## config.mk

```make
export PLATFORM = asap7
export DESIGN_NAME = pcm_frame_sched
export DESIGN_NICKNAME = d
export VERILOG_FILES = /design/src/rtl/pcm_frame_sched.sv
export SDC_FILE = /design/constraint.sdc
export NUM_CORES = 1
export LEC_CHECK = 0
export BUFFER_PORTS_ARGS = -buffer_cell BUFx4_ASAP7_75t_R
export CELL_PAD_IN_SITES_DETAIL_PLACEMENT = 1
export CELL_PAD_IN_SITES_GLOBAL_PLACEMENT = 2
export CORE_ASPECT_RATIO = 0.7
export CORE_UTILIZATION = 39
export CORNER = WC
export DETAILED_ROUTE_END_ITERATION = 10
export HOLD_SLACK_MARGIN = 5.0
export PLACE_DENSITY = 0.95
export SYNTH_ARGS = -nofsm -noshare
export SYNTH_HDL_FRONTEND = slang
export SYNTH_SLANG_ARGS = --single-unit
```

## constraint.sdc

```tcl
# times in ps, capacitances in fF
create_clock -name clk -period 990 [get_ports clk]
set_input_delay 49.5 -clock clk [delete_from_list [all_inputs] [get_ports clk]]
set_output_delay 49.5 -clock clk [all_outputs]
set_load 1 [all_outputs]
```

## src/rtl/pcm_frame_sched.sv

```systemverilog
// Snapshots all channel samples on each clk_pcm rise and drains enabled channels, lowest index first.
// First beat registered 3 clk after the clk_pcm rise; beats hold under out_ready low; late frames dropped and flagged.
module pcm_frame_sched #(
  parameter int CHANNELS = 2,
  parameter int WIDTH    = 16
) (
  input  logic                      clk,
  input  logic                      reset,
  input  logic                      clk_pcm,
  input  logic [CHANNELS*WIDTH-1:0] pcm_in,
  input  logic [CHANNELS-1:0]       chan_mask,
  input  logic                      overrun_clr,
  output logic                      out_valid,
  input  logic                      out_ready,
  output logic [WIDTH-1:0]          out_data,
  output logic [3:0]                out_chan,
  output logic                      out_last,
  output logic                      overrun,
  output logic [7:0]                frame_cnt
);

  typedef enum logic {IDLE, SEND} state_t;
  state_t state;

  logic                      sync1, sync2, sync3;
  logic                      primed, armed;
  logic                      strobe, fire, final_fire, accept;
  logic [CHANNELS*WIDTH-1:0] shadow;
  logic [CHANNELS-1:0]       mask_q;
  logic                      first_any, first_last;
  logic [3:0]                first_idx;
  logic [WIDTH-1:0]          first_data;
  logic                      next_any, next_last;
  logic [3:0]                next_idx;
  logic [WIDTH-1:0]          next_data;

  // armed stays low until clk_pcm has been seen low after reset, so a level that is
  // already high at reset release is not mistaken for a rising edge.
  assign strobe     = sync2 & ~sync3 & armed;
  assign fire       = out_valid & out_ready;
  assign final_fire = fire & out_last;
  assign accept     = strobe & ((state == IDLE) | final_fire);

  always_comb begin
    first_any  = 1'b0;
    first_last = 1'b1;
    first_idx  = '0;
    first_data = '0;
    next_any   = 1'b0;
    next_last  = 1'b1;
    next_idx   = out_chan;
    next_data  = '0;
    for (int i = 0; i < CHANNELS; i++) begin
      if (chan_mask[i]) begin
        if (!first_any) begin
          first_any  = 1'b1;
          first_idx  = 4'(i);
          first_data = pcm_in[i*WIDTH +: WIDTH];
        end else begin
          first_last = 1'b0;
        end
      end
      if (mask_q[i] && (i > int'(out_chan))) begin
        if (!next_any) begin
          next_any  = 1'b1;
          next_idx  = 4'(i);
          next_data = shadow[i*WIDTH +: WIDTH];
        end else begin
          next_last = 1'b0;
        end
      end
    end
  end

  always_ff @(posedge clk or negedge reset) begin
    if (!reset) begin
      state     <= IDLE;
      sync1     <= 1'b0;
      sync2     <= 1'b0;
      sync3     <= 1'b0;
      primed    <= 1'b0;
      armed     <= 1'b0;
      shadow    <= '0;
      mask_q    <= '0;
      out_valid <= 1'b0;
      out_data  <= '0;
      out_chan  <= '0;
      out_last  <= 1'b0;
      overrun   <= 1'b0;
      frame_cnt <= '0;
    end else begin
      sync1  <= clk_pcm;
      sync2  <= sync1;
      sync3  <= sync2;
      primed <= 1'b1;
      if (primed && !sync1) armed <= 1'b1;

      if (strobe) frame_cnt <= frame_cnt + 8'd1;
      if (overrun_clr) overrun <= 1'b0;
      if (strobe && !accept) overrun <= 1'b1;

      if (accept) begin
        shadow    <= pcm_in;
        mask_q    <= chan_mask;
        out_valid <= first_any;
        state     <= first_any ? SEND : IDLE;
        if (first_any) begin
          out_chan <= first_idx;
          out_data <= first_data;
          out_last <= first_last;
        end
      end else if ((state == SEND) && fire) begin
        if (out_last) begin
          state     <= IDLE;
          out_valid <= 1'b0;
        end else begin
          out_chan <= next_idx;
          out_data <= next_data;
          out_last <= next_last;
        end
      end
    end
  end

endmodule

```

==> results.json, run 1 <==
{
  "status": "finished clean",
  "syn_area_um2": 38.0,
  "cp_max_fo": 22,
  "ys_warn_count": 1,
  "clock_latency_ps": 83,
  "rr_endpoint": "out_data[4]$_DFFE_PN0P_",
  "path_delay_family": "compound AO/OA/AOI/OAI gates",
  "dr_wl_m4_um": 63,
  "finalNonFillerCells": 441,
  "hold_viol": 0,
  "cts_max_level": 2,
  "drive_gt1_share_pct": 33.1,
  "critPathArrivalTime_ps": 606,
  "place_congestion": 0.540,
  "synthXorXnorAreaFrac_pct": 2.95,
  "antenna_cells": 0,
  "hp-start": "pcm_in[27]",
  "dieHeight_um": 10.3,
  "grt_pass1_vias": 2792,
  "timing.final.crit_share_pct": 54.9,
  "hpwl_um": 612,
  "hold_end": "shadow[27]$_DFFE_PN0P_",
  "yosysTopAreaCellShare_pct": 49.9,
  "synth_seq_cells": 50,
  "post_dp_cell_area_um2": 47.1,
  "endpoint_kind": "register",
  "r2r_setup_slack_ps": 447,
  "pin_count": 70,
  "cts_root_buf": "BUFx4",
  "cts_made_buffers": 5,
  "leakage_uw": 0.471,
  "cts_setup_buffers": 0,
  "setup_tns_ps": 0,
  "n_fill_cell": 638,
  "synthToLayoutAreaGrowth_pct": 29.8,
  "hold_buffers": 11,
  "core_area_um2": 94.9,
  "yosys.area.top_type": "DFFASRHQNx1",
  "worstPathCellList": "AO21x1 -> NAND2x1 -> AO221x1 -> AO21x1",
  "critical_path.most_common_cell": "AO21x1",
  "avgViaCountPerCell": 6.51,
  "multi_input_area_um2": 15.8,
  "critPathBufInv": 0,
  "grt-ovfl-total": 0,
  "cts-resized-gates": 0,
  "ir_drop_v": 0.000753,
  "fin_crit_ps": 543,
  "hold_path_class": "input pin to register",
  "cpMaxStageDelayCell": "NAND2x1",
  "min_path_cells": 2,
  "final_nets": 419,
  "synth_area_per_cell_um2": 0.147,
  "setup_viol": 0,
  "drc": 0,
  "synthCells": 258,
  "path_class": "register to register",
  "vias": 2869,
  "dieWidth_um": 13.8,
  "drv_slew": 0,
  "worst-r2r-cell-count": 4,
  "r2r-start": "out_valid$_DFFE_PN0P_",
  "first_iter_violations": 51,
  "io_buffer_count": 66,
  "p_total_uw": 154,
  "rsz0062_at_grt": "no",
  "power_density_mw_per_mm2": 3130,
  "worstPathRequired_ps": 1052,
  "wl_um": 854,
  "finClkSkew_ps": 5.16,
  "initial_core_util_pct": 40.0,
  "cts_buffer_depth": 2,
  "postRouteAntennaNets": 0,
  "max_slew_margin_pct": 15.0,
  "dr.pass1.iters": 4,
  "grt_max_degree": 51,
  "wl_per_cell_um": 1.94,
  "ys_top_cells_by_area": "DFFASRHQNx1 (50%), AO21x1 (8.1%), AOI22x1 (5.0%), NOR2x1 (4.6%), AOI21x1 (4.3%)",
  "die-area_um2": 142,
  "regArea_um2": 19.0,
  "tightestPinTransition_ps": 272,
  "fmax_mhz": 1840,
  "grt_pass1_wl_um": 1370,
  "synth.distinct_cells": 27,
  "synth_comb_area_leader": "compound AO/OA/AOI/OAI gates",
  "final_core_utilization_pct": 52.0,
  "path_clk_slew_ps": 41,
  "grt.total_usage_pct": 7.61,
  "cts_tree": "built",
  "cpPeakStageDelay_ps": 162,
  "clock_sinks": 50,
  "wl_m2_um": 352,
  "synthSimpleGateAreaFrac_pct": 13.4,
  "seq_area_frac_synth_pct": 49.9,
  "finalInstanceArea_um2": 49.3,
  "num_rows": 30,
  "maxCapViolCount": 0,
  "place_inst": 416,
  "synthAdderAreaFrac_pct": 0,
  "wl_m3_um": 401,
  "startpoint_type": "register",
  "synth_compound_area_share_pct": 25.2
}
-- kinds of logic after synthesis --
kind of cell    count (synthesis)
compound gates                 87
simple gates                   57
buf+inv                        55
flops                          50
xor+xnor                        7
other cells                     2
-- cell type report --
class	instances	share of cell area [%]
Tie cell	54	4.79
Timing Repair Buffer	83	16.2
Tap cell	60	3.55
Inverter	35	3.13
Clock buffer	8	1.95
Multi-Input combinational cell	151	32.0
Sequential cell	50	38.4
-- stage by stage --
step	worst slack, ps	hold WS (ps)
3_5_place_dp	453	68.6
4_1_cts	452	5.00
5_1_grt	425	5.40
2_1_floorplan	622	21.3
3_3_place_gp	464	68.1
6_report	447	8.69
-- layer usage --
metal	GRT usage, %	share of wire (%)
M3	15.0	47
M4	2.30	7.4
M6	0	0
M2	17.6	41
M7	0	0
M5	2.30	4.3
-- state kept, by name, indices dropped and copies added (netlist names) --
signal	flops
out_data	16
shadow	16
frame_cnt	8
armed	1
mask_q	1
out_chan	1
out_last	1
out_valid	1
overrun	1
primed	1
sync1	1
sync2	1
sync3	1
-- cell usage in the layout, fill, tap and decap left out, drive strengths merged --
| master | n |
|---|---|
| BUF | 91 |
| TIEHI | 51 |
| DFFASRHQN | 50 |
| AO21 | 35 |
| INV | 35 |
| NOR2 | 20 |
| OR3 | 14 |
| AOI21 | 14 |
| AOI22 | 13 |
| OA211 | 13 |
| AND2 | 7 |
| XNOR2 | 7 |
| OR2 | 4 |
| NAND2 | 4 |
| OAI21 | 3 |
| OA21 | 3 |
| AND3 | 3 |
| AND4 | 3 |
| AO221 | 3 |
| TIELO | 3 |
| AO32 | 2 |
| OR4 | 1 |
| OR5 | 1 |
| OAI22 | 1 |
-- report_power, final --
group / internal, uW / total, uW / leakage [uW] / switching, uW
sequential: 57.2 / 67.8 / 0.118 / 10.5
clock: 13.9 / 28.0 / 0.0167 / 14.1
combinational: 33.8 / 58.6 / 0.336 / 24.5
total: 105 / 154 / 0.471 / 49.1
-- worst reg2reg max path, delay by kind of cell, from the launching register on --
family	cells	stage delay [ps]
flip-flops	1	117
AND/OR/NAND/NOR	1	166
AO/OA/AOI/OAI	3	240
-- worst max-delay path by stage --
stage | endpoint | slack (ps) | depth (start not counted) | from
2_1_floorplan | out_data[14]$_DFFE_PN0P_ | 622 | 6 | out_chan[0]$_DFFE_PN0P_
3_3_place_gp | out_data[4]$_DFFE_PN0P_ | 464 | 4 | out_valid$_DFFE_PN0P_
3_5_place_dp | out_data[4]$_DFFE_PN0P_ | 453 | 4 | out_valid$_DFFE_PN0P_
4_1_cts | out_data[4]$_DFFE_PN0P_ | 452 | 4 | out_valid$_DFFE_PN0P_
5_1_grt | out_data[4]$_DFFE_PN0P_ | 425 | 4 | out_valid$_DFFE_PN0P_
6_report | out_data[4]$_DFFE_PN0P_ | 447 | 4 | out_valid$_DFFE_PN0P_
-- synth_stat cells --
cell and instances:
AND2x2 7, AND3x1 3, AND4x1 3, AO21x1 35
AO221x1 3, AO32x1 2, AOI21x1 14, AOI22x1 13
BUFx2 16, BUFx3 2, BUFx6f 2, DFFASRHQNx1 50
INVx1 34, INVx2 1, NAND2x1 4, NOR2x1 20
OA211x2 13, OA21x2 3, OAI21x1 3, OAI22x1 1
OR2x2 4, OR3x1 14, OR4x1 1, OR5x1 1
TIEHIx1 1, TIELOx1 1, XNOR2x2 7
Note: power is estimated with default switching activity, not from simulation.
==> run 2, diff against run 1 <==
--- a/config.mk
+++ b/config.mk
@@ -5,15 +5,16 @@
 export SDC_FILE = /design/constraint.sdc
 export NUM_CORES = 1
 export LEC_CHECK = 0
+export ABC_AREA = 1
 export BUFFER_PORTS_ARGS = -buffer_cell BUFx4_ASAP7_75t_R
 export CELL_PAD_IN_SITES_DETAIL_PLACEMENT = 1
 export CELL_PAD_IN_SITES_GLOBAL_PLACEMENT = 2
 export CORE_ASPECT_RATIO = 0.7
-export CORE_UTILIZATION = 39
+export CORE_UTILIZATION = 33
 export CORNER = WC
 export DETAILED_ROUTE_END_ITERATION = 10
 export HOLD_SLACK_MARGIN = 5.0
-export PLACE_DENSITY = 0.95
+export PLACE_DENSITY = 0.9
 export SYNTH_ARGS = -nofsm -noshare
 export SYNTH_HDL_FRONTEND = slang
 export SYNTH_SLANG_ARGS = --single-unit
==> constraint.sdc (replaced) <==
# times in ps, capacitances in fF
create_clock -name clk -period 492 [get_ports clk]
set_input_delay 24.6 -clock clk [delete_from_list [all_inputs] [get_ports clk]]
set_output_delay 24.6 -clock clk [all_outputs]
set_load 1 [all_outputs]
==> run 2 against run 1 <==
Against the previous run: count of clock-buffer cells in the layout unchanged; critical path depth grew 2; via count up 6.9%; clock skew rose by 0.74 ps; flip-flop and latch count did not move; die area rose by 25%; critical endpoint is now out_data[14]$_DFFE_PN0P_; largest cell class is now multi-input gates.
==> results.json, run 2 <==
{
  "drc": 0,
  "cpPeakStageDelay_ps": 113,
  "ys_warn_count": 1,
  "postRouteAntennaNets": 0,
  "whs_ps": 9.70,
  "rsz0062_at_grt": "no",
  "path_clk_slew_ps": 38,
  "num_rows": 34,
  "synth_area_per_cell_um2": 0.140,
  "drive_gt1_share_pct": 32.7,
  "power_density_mw_per_mm2": 5530,
  "avgViaCountPerCell": 5.97,
  "cts_setup_buffers": 0,
  "synthXorXnorAreaFrac_pct": 2.28,
  "synthSimpleGateAreaFrac_pct": 23.5,
  "worstPathRequired_ps": 543,
  "wl_per_cell_um": 1.82,
  "fin_crit_ps": 418,
  "grt-ovfl-total": 0,
  "synth_comb_area_leader": "simple AND/OR/NAND/NOR gates",
  "cts_made_buffers": 5,
  "synth_most_common_cell": "NOR2x1",
  "synth.distinct_cells": 28,
  "cts_tree": "built",
  "cts_root_buf": "BUFx4",
  "synth_compound_area_share_pct": 20.9,
  "tightestPinTransition_ps": 182,
  "vias": 3068,
  "fmax_mhz": 2390,
  "clock_sinks": 50,
  "regArea_um2": 19.0,
  "grt_pass1_vias": 2979,
  "dieWidth_um": 15.5,
  "maxCapViolCount": 0,
  "timing.final.crit_share_pct": 85.0,
  "yosys.area.top_type": "DFFASRHQNx1",
  "critPathArrivalTime_ps": 469,
  "synthAdderAreaFrac_pct": 0,
  "endpoint_kind": "register",
  "top_regs": "out_data x16, shadow x16, frame_cnt x8",
  "path_class": "register to register",
  "final_cell_mix": "BUFx4 (71), NOR2x1 (53), TIEHIx1 (51)",
  "final_core_utilization_pct": 45.1,
  "cts_max_level": 2,
  "hold_viol": 0,
  "worstPathCellList": "AO21x2 -> NAND2x2 -> BUFx3 -> AND2x2 -> OAI21x1 -> OAI21x1",
  "critical_path.most_common_cell": "OAI21x1",
  "finClkSkew_ps": 5.90,
  "seq_area_frac_synth_pct": 45.0,
  "clock_latency_ps": 83,
  "cpMaxStageDelayCell": "DFFASRHQNx1",
  "core_area_um2": 123,
  "io_buffer_count": 66,
  "final_nets": 484,
  "antenna_cells": 0,
  "first_iter_violations": 103,
  "synthToLayoutAreaGrowth_pct": 32.2,
  "dieHeight_um": 11.5,
  "n_fill_cell": 825,
  "cts_buffer_depth": 2,
  "synthFlopType": "DFFASRHQNx1",
  "synthCells": 300,
  "ys_top_cells_by_area": "DFFASRHQNx1 (45%), NOR2x1 (11%), OAI21x1 (10%), AOI22x1 (5.9%), INVx1 (3.9%)",
  "p_total_uw": 308,
  "multi_input_area_um2": 19.7,
  "wl_um": 935,
  "initial_core_util_pct": 34.1,
  "yosysTopAreaCellShare_pct": 45.0,
  "leakage_uw": 0.577,
  "grt.total_usage_pct": 6.59,
  "syn_area_um2": 42.1,
  "post_dp_cell_area_um2": 52.2,
  "place_congestion": 0.550,
  "setup_tns_ps": 0,
  "status": "finished clean",
  "drv_slew": 0,
  "hold_path_class": "input pin to register",
  "finalInstanceArea_um2": 55.7,
  "grt_max_degree": 51,
  "pin_count": 70,
  "yosys-top-cells-count": "NOR2x1 (53), DFFASRHQNx1 (50), INVx1 (38), OAI21x1 (36), AO21x1 (18)",
  "hpwl_um": 717,
  "die-area_um2": 178,
  "startpoint_type": "register",
  "mostFrequentLayoutCell": "BUFx4",
  "ys_async_sr_fraction_pct": 100,
  "dr.pass1.iters": 2,
  "cp_max_fo": 19,
  "setup_viol": 0,
  "max_slew_margin_pct": 43.1,
  "grt_pass1_wl_um": 1510,
  "ir_drop_v": 0.00141,
  "synth_seq_cells": 50
}
## run 2: cell type report
cell class,count,area share (%)
Inverter,41,3.32
Multi-Input combinational cell,188,35.3
Sequential cell,50,34.0
Clock buffer,8,1.86
Tie cell,54,4.24
Tap cell,68,3.56
Timing Repair Buffer,105,17.7
## run 2: cell families (layout without fill, tap and decap cells)
family | Yosys count | after routing
AO/OA/AOI/OAI | 76 | 76
XOR/XNOR | 6 | 6
buffers and inverters | 60 | 154
flip-flops | 50 | 50
other | 2 | 54
AND/OR/NAND/NOR | 106 | 106
## run 2: repair_timing
| action | in CTS | in global routing |
|---|---|---|
| hold endpoints to repair | 67 | 4 |
| hold buffers | 29 | 4 |
| setup endpoints to repair | 0 | 0 |
## run 2: stage by stage
step           setup slack [ps]  cells
3_3_place_gp               89.6    473
4_1_cts                    75.3    510
3_5_place_dp               81.6    473
2_1_floorplan              95.0    352
5_1_grt                    61.3    514
6_report                   73.7    514
## run 2: worst paths after layout
kind / start / end / slack [ps] / depth (start not counted)
setup / recovery: out_valid$_DFFE_PN0P_ / out_data[14]$_DFFE_PN0P_ / 74 / 6
hold / removal: pcm_in[0] / out_data[0]$_DFFE_PN0P_ / 10 / 5
setup reg to reg: out_valid$_DFFE_PN0P_ / out_data[14]$_DFFE_PN0P_ / 74 / 6
hold reg to reg: sync1$_DFF_PN0_ / sync2$_DFF_PN0_ / 74 / 1
max in group asynchronous: reset / shadow[30]$_DFFE_PN0P_ / 428 / 4
min in group asynchronous: reset / frame_cnt[7]$_DFFE_PN0P_ / 24 / 4
## run 2: report_power, final
group / total [uW] / internal [uW] / switching, uW / leakage (uW)
registers: 129 / 108 / 21.2 / 0.112
logic: 121 / 64.4 / 56.3 / 0.447
clock network: 57.5 / 30.4 / 27.1 / 0.0182
## run 2: metal layers
layer	track usage (%)	up-vias	routed length (um)
M7	0	-	0
M6	0	0	0
M5	2.92	0	58
M4	1.98	57	66
M3	11.7	170	409
M2	15.9	1650	400
M1	-	1191	-
## run 2: worst max-delay path: cells and delay by family, from the launching register on
kind	cells	cell delay, ps
flops	1	113
simple gates	2	96
compound gates	3	95
buf+inv	1	80
